[config.mk]
export PLATFORM = ihp-sg13g2
export DESIGN_NAME = xy_reg_ctrl
export DESIGN_NICKNAME = d
export VERILOG_FILES = /design/src/rtl/xy_ctrl_pkg.sv /design/src/rtl/wait_timer.sv /design/src/rtl/xy_reg_ctrl.sv
export SDC_FILE = /design/constraint.sdc
export NUM_CORES = 1
export LEC_CHECK = 0
export ABC_AREA = 0
export BUFFER_PORTS_ARGS = -buffer_cell sg13g2_buf_2
export CAP_MARGIN = 20
export CORE_AREA = 20 20 83 86
export CTS_BUF_LIST = sg13g2_buf_4
export DETAILED_ROUTE_END_ITERATION = 10
export DIE_AREA = 0 0 103 106
export HOLD_SLACK_MARGIN = 0.1
export SLEW_MARGIN = 0
export SYNTH_ARGS = -nofsm -noshare
export SYNTH_HDL_FRONTEND = slang
export SYNTH_HIERARCHICAL = 1
export SYNTH_SLANG_ARGS = --single-unit
[constraint.sdc]
create_clock -name clk -period 2.2 [get_ports clk]
set_clock_uncertainty 0.15 [all_clocks]
set_input_delay 0.44 -clock clk [delete_from_list [all_inputs] [get_ports clk]]
set_output_delay 0.44 -clock clk [all_outputs]
set_load 0.02 [all_outputs]
[src/rtl/xy_ctrl_pkg.sv]
// Shared definitions for the X/Y index register sequencer and the
// instruction decoder: command codes, FSM state encoding, the default
// memory-wait bound and the output decode helper.
package xy_ctrl_pkg;

   localparam logic [1:0] CMD_TAX = 2'b00;
   localparam logic [1:0] CMD_TAY = 2'b01;
   localparam logic [1:0] CMD_LDX = 2'b10;
   localparam logic [1:0] CMD_LDY = 2'b11;

   localparam logic [2:0] ST_IDLE     = 3'd0;
   localparam logic [2:0] ST_MEM_WAIT = 3'd1;
   localparam logic [2:0] ST_WRITE    = 3'd2;
   localparam logic [2:0] ST_DONE     = 3'd3;
   localparam logic [2:0] ST_ERROR    = 3'd4;

   localparam int DEFAULT_TIMEOUT = 15;

   typedef enum logic [2:0] {
      IDLE     = ST_IDLE,
      MEM_WAIT = ST_MEM_WAIT,
      WRITE    = ST_WRITE,
      DONE     = ST_DONE,
      ERROR    = ST_ERROR
   } state_t;

   typedef struct packed {
      logic busy;
      logic mem_rd;
      logic x_acc_op;
      logic x_load;
      logic y_acc_op;
      logic y_load;
      logic done;
      logic error;
   } ctrl_out_t;

   // Moore output decode for a given state and latched command.
   function automatic ctrl_out_t out_decode(input state_t st, input logic [1:0] c);
      ctrl_out_t o;
      o        = '0;
      o.busy   = (st != IDLE);
      o.mem_rd = (st == MEM_WAIT);
      o.done   = (st == DONE);
      o.error  = (st == ERROR);
      if (st == WRITE) begin
         case (c)
            CMD_TAX: o.x_acc_op = 1'b1;
            CMD_TAY: o.y_acc_op = 1'b1;
            CMD_LDX: o.x_load   = 1'b1;
            default: o.y_load   = 1'b1;
         endcase
      end
      return o;
   endfunction

   // Smallest counter width able to hold t-1 (at least one bit).
   function automatic int cnt_width(input int t);
      return (t <= 2) ? 1 : $clog2(t);
   endfunction

endpackage

[src/rtl/wait_timer.sv]
// Memory-wait timer: down-counter reloaded with TIMEOUT_CYCLES-1 while
// clear is high, decremented while enable is high, saturating at zero.
// Ports:
//   clk, reset (async active-low)
//   clear   : reload the counter
//   enable  : count one wait cycle
//   expired : counter has reached zero (current cycle is the last allowed)
module wait_timer
   import xy_ctrl_pkg::*;
#(
   parameter int TIMEOUT_CYCLES = DEFAULT_TIMEOUT
) (
   input  logic clk,
   input  logic reset,
   input  logic clear,
   input  logic enable,
   output logic expired
);

   localparam int W = cnt_width(TIMEOUT_CYCLES);
   localparam logic [W-1:0] LOAD_VAL = W'(TIMEOUT_CYCLES - 1);

   logic [W-1:0] count;

   always_ff @(posedge clk or negedge reset) begin
      if (!reset) begin
         count <= LOAD_VAL;
      end else if (clear) begin
         count <= LOAD_VAL;
      end else if (enable && (count != '0)) begin
         count <= count - W'(1);
      end
   end

   assign expired = (count == '0);

endmodule

[src/rtl/xy_reg_ctrl.sv]
// Sequencer for the X/Y index registers. Takes one transfer command at a
// time (TAX, TAY, LDX, LDY) and drives the acc_op/load strobes of both
// registers; memory loads wait for mem_ready with a bounded timeout.
// Ports:
//   clk, reset (async active-low)
//   start, cmd[1:0]       : command strobe and code from the decoder
//   mem_ready             : memory read data valid
//   busy, mem_rd          : status / memory read request
//   x_acc_op, x_load      : X register strobes
//   y_acc_op, y_load      : Y register strobes
//   done, error           : completion / timeout pulses
//
// state    | meaning
// IDLE     | waiting for start
// MEM_WAIT | memory read requested, waiting for mem_ready
// WRITE    | one strobe to the target register
// DONE     | completion pulse
// ERROR    | memory load timed out, no register write
module xy_reg_ctrl
   import xy_ctrl_pkg::*;
#(
   parameter int TIMEOUT_CYCLES = DEFAULT_TIMEOUT
) (
   input  logic       clk,
   input  logic       reset,
   input  logic       start,
   input  logic [1:0] cmd,
   input  logic       mem_ready,
   output logic       busy,
   output logic       mem_rd,
   output logic       x_acc_op,
   output logic       x_load,
   output logic       y_acc_op,
   output logic       y_load,
   output logic       done,
   output logic       error
);

   state_t     state;
   logic [1:0] cmd_q;
   ctrl_out_t  outs;
   logic       tmr_expired;

   // Timer is held at its reload value everywhere outside MEM_WAIT, so it
   // is already cleared on the first MEM_WAIT cycle.
   wait_timer #(.TIMEOUT_CYCLES(TIMEOUT_CYCLES)) u_wait_timer (
      .clk     (clk),
      .reset   (reset),
      .clear   (state != MEM_WAIT),
      .enable  (state == MEM_WAIT),
      .expired (tmr_expired)
   );

   // Outputs are registered alongside the state transition so they are
   // exactly the decode of the state being entered.
   always_ff @(posedge clk or negedge reset) begin
      if (!reset) begin
         state <= IDLE;
         cmd_q <= CMD_TAX;
         outs  <= '0;
      end else begin
         case (state)
            IDLE: begin
               if (start) begin
                  cmd_q <= cmd;
                  if (cmd[1]) begin
                     state <= MEM_WAIT;
                     outs  <= out_decode(MEM_WAIT, cmd);
                  end else begin
                     state <= WRITE;
                     outs  <= out_decode(WRITE, cmd);
                  end
               end
            end
            MEM_WAIT: begin
               // Ready takes priority over expiry in the last allowed cycle.
               if (mem_ready) begin
                  state <= WRITE;
                  outs  <= out_decode(WRITE, cmd_q);
               end else if (tmr_expired) begin
                  state <= ERROR;
                  outs  <= out_decode(ERROR, cmd_q);
               end
            end
            WRITE: begin
               state <= DONE;
               outs  <= out_decode(DONE, cmd_q);
            end
            default: begin
               state <= IDLE;
               outs  <= '0;
            end
         endcase
      end
   end

   assign busy     = outs.busy;
   assign mem_rd   = outs.mem_rd;
   assign x_acc_op = outs.x_acc_op;
   assign x_load   = outs.x_load;
   assign y_acc_op = outs.y_acc_op;
   assign y_load   = outs.y_load;
   assign done     = outs.done;
   assign error    = outs.error;

endmodule

# --- Word-level counts from Yosys, hierarchy flattened ---
# Cells that the tools add are included.
totals:
  latch_bits: 0
  out_inout_bits: 8
  romBits: 0
  mem_count: 0
  regBits: 17
  mem_bits_rw: 0
  input_bits: 6
  wordCells: 52
classes:
  mux: 20
  n_eq_ne: 9
  bitwise_logic: 0
  n_shift: 0
  n_lt_le_gt_ge: 0
  n_reduce_logical: 11
  add_sub_neg: 1
  n_mul: 0
  n_div: 0
ops:
  columns: ["cell", "n"]
  rows:
  - ["8-bit two-way mux", 3]
  - ["8-bit one-hot mux with 3 select lines", 1]
  - ["3-bit two-way mux", 3]
  - ["3-bit one-hot mux with 3 select lines", 1]
  - ["1-bit two-way mux", 8]
  - ["4-bit two-way mux", 2]
  - ["7-bit two-way mux", 1]
  - ["3-bit OR reduction", 2]
  - ["2-bit by 1-bit == test with 1-bit output (second input constant)", 2]
  - ["2-bit == test (second input constant)", 2]
  - ["2-bit logical NOT", 2]
  - ["4-bit logical NOT", 1]
  - ["2-bit AND reduction", 2]
  - ["4-bit nonzero test", 1]
  - ["4-bit by 1-bit subtractor with 4-bit output (second input constant)", 1]
  - ["3-bit by 1-bit == test with 1-bit output (second input constant)", 1]
  - ["3-bit by 2-bit == test with 1-bit output (second input constant)", 1]
  - ["3-bit logical NOT", 1]
  - ["3-bit by 1-bit != test with 1-bit output (second input constant)", 1]
  - ["3-bit != test (second input constant)", 1]
  - ["2-bit two-way mux", 1]
  - ["2-bit != test (second input constant)", 1]
  - ["2-bit nonzero test", 1]
  - ["1-bit logical AND", 1]

# --- Longest topological paths before layout ---
# Gate-level depths: netlist (run 1).
logic_depth:
  depth_word: 6
  ltp_mapped: 6

# --- Cells and area by module ---
# The synthesis (run 1) kept the hierarchy.
by_module_without_submodules:
  columns: ["module", "instances", "cells_per_inst", "area_per_inst_um2"]
  rows:
  - ["xy_reg_ctrl", 1, 57, 1056.0]
  - ["wait_timer", 1, 20, 342.9]

# --- Worst setup path after synthesis (run 1) ---
# No wires, ideal clock.
synth_path:
  kind: "reg2reg"
  from: "register error (netlist name)"
  to: "register u_wait_timer.count[2]"
  required_time_ns: 1.927
  setup_slack_ns: 1.019
  stages_incl_launch_ff: 7
  setup_ns: 0.123
  t_arrival_ns: 0.908
  path_cell_list: "dfrbpq_1 nor2_2 nand2_1 inv_1 nor2b_2 and4_1 nor3_1"
synth_lines:
  columns: ["element", "line", "source"]
  rows:
  - ["end signal: assignment", "wait_timer.sv:31", "count <= count - W'(1);"]
  - ["end: declaration", "wait_timer.sv:23", "logic [W-1:0] count;"]

==> key figures, run 1 <==
Outcome
  • Status: finished clean

Synth
  • Mean Syn Cell Area: 18.17 um^2
  • Distinct cell type count after synthesis: 23
  • Yosys top cell area share: between 50% and 60%
  • Mapped Nets: 83
  • Compound-Gate Fraction of Synth Area: between 10% and 20%
  • Seq/Total Area, Yosys: 56.03%
  • Main combinational cell family by area after synthesis: simple AND/OR/NAND/NOR gates
  • Cell taking the most area after synthesis: dfrbpq_1
  • Synthesized instance count: 77
  • Netlist Area Pre-Place: 1399 um^2
  • Ys flop type: dfrbpq_1
  • Mux share of post-synthesis cell area: 3.891%
  • Yosys warnings: 4
  • Synth Register Bits: 16
  • XOR/XNOR Fraction of Synth Area: 0%
  • Dominant cells by area after synthesis: dfrbpq_1, a21o_1, a21oi_1
  • Synth cell count leaders: dfrbpq_1, a21oi_1, inv_1, nor2_1
  • Simple-Gate Fraction of Synth Area: between 20% and 30%
  • Count leader, synth: dfrbpq_1

Setup path
  • Cell family contributing the most delay on the critical path: simple AND/OR/NAND/NOR gates
  • CP Capture Type: flip-flop
  • Crit path largest cell delay: approximately 240 ps
  • Startpoint types: flip-flop
  • Slowest stage cell on the critical path: dfrbpq_1
  • Max FO, Critical Path: 7
  • Crit-path cells: nor2_2 > nand2_1 > inv_1 > nor2b_2 > and4_1 > nor3_1
  • Crit Path Category: reg2reg
  • Crit path buf inv count: 1
  • WP data required: 2110 ps
  • CP arrival: 1190 ps

Drt
  • Via density: ~5.8
  • Drt drc: 0
  • First drt pass iteration count: 3
  • Initial DRC Count: 49
  • Uppermost layer routed: Metal4
  • Wire length per cell: 22.53 um
  • Metal4 wire len: between 15 and 20 um
  • WL Metal2: about 1200 um
  • Post-route ant nets: 0
  • Final wirelength: 2185 um
  • Metal3 WL: roughly 1000 um
  • Vias: 562

Floorplanning
  • Die Footprint: between 10000 and 15000 um^2
  • Top Ports: 14
  • Placement Rows: 16
  • Initial Utilization: a little under two fifths
  • Die outline height: 106 um
  • Chip Width: approximately 100 um
  • Tapcell count: 0
  • Core ar.: 3774 um^2

Clock network
  • Max H-tree Level: 2
  • Clock Latency Late Sink: 180 ps
  • CTS Buf Count: 5
  • Resized Gates After CTS: 0
  • Clock slew at reported path FFs: 30 ps
  • CTS sink count: 16
  • CTS tree: built
  • CTS max path bufs: 2
  • Cts hold-fix bufs: 0
  • Post-CTS Setup Bufs: 0
  • Clock root buffer: buf_4

Timing
  • Rel. slew slack: 90.74%
  • Max-fanout violation count: 0
  • Setup violators final: 0
  • F_max: about 780 MHz
  • Period Utilization, post-route: 58.22%
  • Max Slew Vio Count: 0
  • RSZ-0062 raised after global routing: no
  • Final critical-path required period: approximately 1300 ps
  • Hold Slack: ~150 ps
  • Final Hold Fails: 0
  • Setup TNS: 0 ps
  • Slew @ Worst Pin: ~230 ps

Power and ir drop
  • Worst VDD drop: about 3.1 mV
  • Power density cells: 611.8 nW/um^2
  • Leakage Power: 144.8 nW
  • Total power: 0.9714 mW

Final layout
  • Share of cells above drive strength 1: 24.74%
  • Fin nets: 105
  • Syn-to-layout area delta: 13.49%
  • Ant diodes: 0

Placement
  • DPL Wire Length: 1739 um
  • RePlAce Congestion: 0.4662
  • Port Buffers: 13

Global routing
  • First-pass GRT wire length: 3729 um
  • Largest net degree at the start of global routing: 9
  • Remaining Overflow, GRT: 0
  • Gr usage total: 3.275%
  • Vias in the first global route: 626
  • Initial antenna violation count: 0

Worst hold path
  • Hold crit path type: reg2reg

Run
  • Max Cap Viol: 0
==> metal layers <==
metal   track usage [%]  up-vias
Metal1                -      315
Metal2            8.414      241
Metal3            5.168        6
Metal4                0        0
Metal5                0        -
==> worst reg2reg max path, stage delays in order (launching register included) <==
cell and delay [ps]:
dfrbpq_1 240, nor2_2 130, nand2_1 180, inv_1 70
nor2b_2 170, and4_1 180, nor3_1 40
==> cell families (layout without fill, tap and decap cells) <==
group / Yosys count / count (layout)
AOI/OAI and AO/OA: 16 / 16
buffers and inverters: 8 / 28
DFF: 16 / 16
muxes: 3 / 3
and+or+nand+nor: 34 / 34
==> metrics by stage <==
step	worst slack (ps)	utilization [%]	cells	instance area [um^2]
after floorplan	1019	-	77	1399
after global placement	920.4	40.14	92	1515
after detailed placement	899.6	40.14	92	1515
after CTS	906.9	42.07	97	1588
after global routing	808.2	42.07	97	1588
final	919.2	42.07	97	1588
==> report_power, final <==
group          internal [mW]  switching [mW]  total [mW]
sequential             0.522          0.0460       0.568
clock                 0.0830          0.0626       0.146
combinational          0.121           0.136       0.258
==> flip-flops by register name, indices dropped and copies added, names as in the netlist <==
| signal | flops |
|---|---|
| x_acc_op | 1 |
| busy | 1 |
| state | 2 |
| mem_rd | 1 |
| x_load | 1 |
| y_load | 1 |
| y_acc_op | 1 |
| done | 1 |
| error | 1 |
| cmd_q | 2 |
| u_wait_timer/count | 4 |
==> layout make-up <==
type | instances | area, um^2
Fill cell | 229 | 2186
Sequential cell | 16 | 783.8
Multi-Input combinational cell | 53 | 553.4
Timing Repair Buffer | 16 | 139.7
Clock buffer | 5 | 72.58
Inverter | 7 | 38.10
==> layout by cell type, fill, tap and decap left out, types with 2 or more instances in the layout <==
cell type | synthesis | routed
inv_1 | 7 | 7
nand2b_1 | 2 | 2
a21oi_1 | 7 | 7
nor2b_2 | 2 | 2
nor3_1 | 5 | 5
nor2_1 | 7 | 7
mux2_1 | 3 | 3
nand2_1 | 4 | 4
buf_4 | 0 | 5
nand3_1 | 4 | 4
nor2_2 | 2 | 2
o21ai_1 | 2 | 2
or2_1 | 2 | 2
buf_1 | 0 | 3
a21o_1 | 5 | 5
dfrbpq_1 | 16 | 16
buf_2 | 0 | 13
==> worst paths after layout <==
path / from / endpoint / slack [ps] / cells after the start
worst max-delay path: error / u_wait_timer/count[2] / 920 / 6
worst min-delay path: busy / busy / 150 / 2
worst max register to register: error / u_wait_timer/count[2] / 920 / 6
worst min register to register: busy / busy / 150 / 2
max in group asynchronous: reset / busy / 1340 / 2
min in group asynchronous: reset / mem_rd / 520 / 2
(Power assumes the default switching activity.)
==> inputs of run 2 (changes only) <==
==> constraint.sdc (replaced) <==
create_clock -name clk -period 1.3 [get_ports clk]
set_clock_uncertainty 0.15 [all_clocks]
set_input_delay 0.26 -clock clk [delete_from_list [all_inputs] [get_ports clk]]
set_output_delay 0.26 -clock clk [all_outputs]
set_load 0.02 [all_outputs]
==> key figures, run 2 (synthesis results as in run 1) <==
Global routing
  • Remaining Overflow, GRT: 0
  • First-pass GRT wire length: 3729 um
  • Gr usage total: 3.285%
  • Vias in the first global route: 632
  • Largest net degree at the start of global routing: 9
  • Initial antenna violation count: 0

Timing
  • Final worst slack: 155.7 ps
  • Final critical-path required period: 1144 ps
  • Setup violators final: 0
  • RSZ-0062 raised after global routing: no
  • Max-fanout violation count: 0
  • Hold Slack: 145.6 ps
  • Rel. slew slack: between 90% and 100%
  • Final Hold Fails: 0
  • Max Slew Vio Count: 0
  • F_max: 873.9 MHz
  • Slew @ Worst Pin: 183.5 ps
  • Period Utilization, post-route: 88.03%
  • Setup TNS: 0 ps

Floorplanning
  • Core ar.: approximately 3800 um^2
  • Placement Rows: 16
  • Initial Utilization: 37.07%
  • Top Ports: 14
  • Chip Width: 103 um
  • Tapcell count: 0
  • Die Footprint: 10920 um^2
  • Die outline height: ~110 um

Final layout
  • Most common cell after layout, fill and taps aside: dfrbpq_1
  • Fillers: 241
  • Max FFs per register: 4
  • Largest registers: u_wait_timer/count (4), cmd_q (2), state (2)
  • Most frequent cells in the layout: dfrbpq_1, buf_2, inv_1, nor2_1, a21oi_1
  • Ant diodes: 0
  • Syn-to-layout area delta: 15.18%
  • Fin cells: 99
  • Share of cells above drive strength 1: between 20% and 30%
  • Final instance area: 1611 um^2
  • Largest reg by FF count: u_wait_timer/count
  • Fin nets: ~110

Worst hold path
  • Hold crit path type: in2async

Drt
  • Metal3 WL: 964 um
  • Metal4 wire len: 1 um
  • Vias: 564
  • Initial DRC Count: 17
  • First drt pass iteration count: 2
  • Final wirelength: 2221 um
  • Post-route ant nets: 0
  • Wire length per cell: 22.43 um
  • WL Metal2: roughly 1300 um
  • Via density: 5.697
  • Drt drc: 0

Setup path
  • Max FO, Critical Path: 7
  • Crit path largest cell delay: 240 ps
  • CP arrival: 1060 ps
  • Crit-path cells: nor2_2 > nand2_1 > inv_1 > nor2b_2 > and4_1 > nor3_1
  • Startpoint types: flip-flop
  • Crit Path Category: reg2reg
  • R2r endpoint: u_wait_timer/count[2]
  • Reg2Reg Setup Slack: ~160 ps
  • Reg-to-Reg Start: error
  • CP Capture Type: flip-flop
  • CP startpoint: error
  • Worst R2R Path Depth: 6
  • End point of the critical path: u_wait_timer/count[2]
  • Slowest stage cell on the critical path: dfrbpq_1
  • WP data required: 1220 ps

Clock network
  • CTS Buf Count: 5
  • Max H-tree Level: 2
  • Clock Latency Late Sink: roughly 180 ps
  • Clock slew at reported path FFs: 40 ps
  • Resized Gates After CTS: 0
  • CTS max path bufs: 2
  • Post-CTS Setup Bufs: 0
  • Clock root buffer: buf_4
  • CTS tree: built
  • CTS sink count: 16

Placement
  • RePlAce Congestion: 0.4651
  • Placement-stage cell area: 1522 um^2
  • Cells after DPL: 93
  • Port Buffers: 13
  • DPL Wire Length: around 1700 um
  • Pre-CTS worst setup slack: 156.1 ps

Power and ir drop
  • Worst VDD drop: 6.652 mV
  • Leakage Power: 140.9 nW
  • Power density cells: 1026 nW/um^2

Run
  • Max Cap Viol: 0

Outcome
  • Status: finished clean
## run 2: cell types whose count changed in the layout (fill, tap and decap cells not counted)
cell and delta:
buf_1 +1, dlygate4sd3_1 +1
## run 2: timing repair
item,4_1_cts,5_1_grt
hold buffers,1,0
setup endpoints to repair,0,0
hold endpoints to repair,1,0
## run 2: final cells by class
type	instances	area (um^2)	share of cell area, %
Clock buffer	5	72.58	4.504
Inverter	7	38.10	2.365
Multi-Input combinational cell	53	553.4	34.35
Sequential cell	16	783.8	48.65
Timing Repair Buffer	18	163.3	10.14
## run 2: per-layer routing
layer / GRT usage, % / part of all wire (%) / vias up
Metal1: - / - / 322
Metal2: 8.920 / 57 / 240
Metal3: 4.839 / 43 / 2
Metal4: 0 / 0.045 / 0
Metal5: 0 / 0 / -
## run 2: how the worst min path moves through the flow
stage / startpoint / end / cells after the start
floorplan: u_wait_timer/count[3] / u_wait_timer/count[3] / 2
global placement: busy / busy / 2
detailed placement: busy / busy / 2
CTS: reset / y_load / 1
global route: cmd[0] / cmd_q[0] / 2
finish: reset / y_load / 1
## run 2: worst max-delay path: cells and delay by family (launching register included)
kind                   cells  cell delay [ps]
buffers and inverters      1               50
flip-flops                 1              240
AND/OR/NAND/NOR            5              600
## run 2: through the flow
stage,total power [mW],util [%]
3_5_place_dp,1.420,40.34
2_1_floorplan,1.301,-
5_1_grt,1.754,42.69
4_1_cts,1.676,42.69
3_3_place_gp,1.413,40.34
6_report,1.654,42.69
## run 2: where the power goes
group	switching (mW)	total, mW	internal, mW
Sequential	0.0819	0.965	0.883
Combinational	0.230	0.441	0.211
Clock	0.107	0.248	0.141
Total	0.419	1.65	1.24
==> inputs of run 3 (changes only) <==
--- a/config.mk
+++ b/config.mk
@@ -16,5 +16,4 @@
 export SLEW_MARGIN = 0
 export SYNTH_ARGS = -nofsm -noshare
 export SYNTH_HDL_FRONTEND = slang
-export SYNTH_HIERARCHICAL = 1
 export SYNTH_SLANG_ARGS = --single-unit
==> key figures, run 3 <==
Global routing
  • First-pass GRT wire length: 3693 um
  • Gr usage total: about 3.2%
  • Largest net degree at the start of global routing: 9
  • Remaining Overflow, GRT: 0
  • Initial antenna violation count: 0
  • Vias in the first global route: 645

Synth
  • Yosys top cell area share: between 50% and 60%
  • Count leader, synth: dfrbpq_1
  • Mapped Nets: approximately 80
  • Yosys warnings: 1
  • XOR/XNOR Fraction of Synth Area: 0%
  • Ys flop type: dfrbpq_1
  • Synthesized instance count: 76
  • Mean Syn Cell Area: 18.07 um^2
  • Main combinational cell family by area after synthesis: simple AND/OR/NAND/NOR gates
  • Compound-Gate Fraction of Synth Area: 11.23%
  • Seq/Total Area, Yosys: a little under three fifths
  • Dominant cells by area after synthesis: dfrbpq_1, mux2_1, nand2_1
  • Synth Register Bits: 16
  • Distinct cell type count after synthesis: 24
  • Cell taking the most area after synthesis: dfrbpq_1
  • Mux share of post-synthesis cell area: 5.284%
  • Simple-Gate Fraction of Synth Area: 22.19%
  • Synth cell count leaders: dfrbpq_1, nand2_1, inv_1, nor2_1, o21ai_1
  • Netlist Area Pre-Place: 1374 um^2

Power and ir drop
  • Leakage Power: 142.0 nW
  • Worst VDD drop: 3.478 mV
  • Power density cells: 1046 nW/um^2

Final layout
  • Share of cells above drive strength 1: between 20% and 30%
  • Finished Core Util: about 42%
  • Fillers: 239
  • Largest registers: u_wait_timer.count (4), cmd_q (2), state (2)
  • Largest reg by FF count: u_wait_timer.count
  • Syn-to-layout area delta: 16.51%
  • Fin nets: ~110
  • Most common cell after layout, fill and taps aside: dfrbpq_1
  • Reg area: 783.8 um^2
  • Ant diodes: 0
  • Area of the multi-input gates: approximately 530 um^2
  • Max FFs per register: 4
  • Most frequent cells in the layout: dfrbpq_1, buf_2, nand2_1, buf_1

Floorplanning
  • Initial Utilization: 36.39%
  • Core ar.: ~3800 um^2
  • Die outline height: approximately 110 um
  • Placement Rows: 16
  • Die Footprint: 10920 um^2
  • Top Ports: 14
  • Tapcell count: 0
  • Chip Width: 103 um

Drt
  • Wire length per cell: 21.21 um
  • Metal3 WL: 1005 um
  • Post-route ant nets: 0
  • First drt pass iteration count: 3
  • WL Metal2: about 1100 um
  • Final wirelength: around 2100 um
  • Metal4 wire len: 17 um
  • Via density: 5.760
  • Vias: 576
  • Drt drc: 0
  • Initial DRC Count: 35

Placement
  • DPL Wire Length: 1743 um
  • RePlAce Congestion: 0.4855
  • Port Buffers: 13

Clock network
  • Clock root buffer: buf_4
  • Post-CTS Setup Bufs: 0
  • CTS sink count: 16
  • Cts hold-fix bufs: 0
  • CTS tree: built
  • CTS Buf Count: 5
  • Resized Gates After CTS: 0
  • Max H-tree Level: 2
  • Clock Latency Late Sink: about 180 ps
  • CTS max path bufs: 2
  • Clock slew at reported path FFs: approximately 30 ps

Worst hold path
  • Hold crit path type: in2reg

Setup path
  • Crit Path Category: reg2reg
  • CP Capture Type: flip-flop
  • CP arrival: 1070 ps
  • Max FO, Critical Path: 7
  • Startpoint types: flip-flop
  • WP data required: 1210 ps

Timing
  • F_max: around 870 MHz
  • Rel. slew slack: 90.68%
  • Max-fanout violation count: 0
  • RSZ-0062 raised after global routing: no
  • Slew @ Worst Pin: ~230 ps
  • Setup TNS: 0 ps
  • Setup violators final: 0
  • Final critical-path required period: about 1200 ps
  • Final Hold Fails: 0
  • Period Utilization, post-route: 88.57%
  • Max Slew Vio Count: 0

Run
  • Max Cap Viol: 0

Outcome
  • Status: finished clean
run 3: changes by cell type after synthesis, moves of 2 or more:
cell     previous run  this run
a21o_1              5         3
a21oi_1             7         4
nand2_1             4         8
nor2_2              2         0
nor3_1              5         3
o21ai_1             2         6
run 3: worst max-delay path, cell delays in order, from the launching register on:
cell and delay (ps):
dfrbpq_1 240, or2_2 140, nor2_1 50, a22oi_1 80, buf_1 180, mux2_1 190
run 3: layout make-up:
type,count,share of cell area (%)
clock buffer,5,4.535
inverter,7,2.721
multi-input combinational,52,33.22
sequential,16,48.98
timing repair buffer,20,10.54
run 3: metal layers:
layer	track usage [%]	share of wire, %	up-vias
Metal1	-	-	323
Metal2	7.770	52	249
Metal3	5.332	47	4
Metal4	0	0.80	0
Metal5	0	0	-
run 3: stage by stage:
step / hold WS [ps] / std cells / power, mW / setup slack, ps / cell area (um^2)
after floorplan: 124.1 / 76 / 1.309 / 230.0 / 1374
after global placement: 140.4 / 95 / 1.433 / 157.7 / 1528
after detailed placement: 145.2 / 95 / 1.442 / 123.6 / 1528
after CTS: 138.1 / 100 / 1.696 / 150.1 / 1600
after global routing: 134.2 / 100 / 1.784 / 64.12 / 1600
final: 139.9 / 100 / 1.674 / 148.6 / 1600
run 3: final timing paths:
kind	start	end	slack [ps]	depth (start not counted)
max	state[0]	x_acc_op	150	5
min	start	mem_rd	140	3
max reg2reg	state[0]	x_acc_op	150	5
min reg2reg	u_wait_timer.count[3]	u_wait_timer.count[3]	150	2
max in group asynchronous	reset	x_acc_op	620	2
min in group asynchronous	reset	y_load	330	2
run 3: logic make-up after synthesis:
group | count (synthesis)
AND/OR/NAND/NOR | 33
flip-flops | 16
buffers and inverters | 8
multiplexers | 4
AO/OA/AOI/OAI | 15
run 3: where the power goes:
group / switching [mW] / total [mW] / internal (mW)
combinational: 0.219 / 0.440 / 0.221
sequential: 0.0907 / 0.987 / 0.896
clock: 0.107 / 0.248 / 0.141
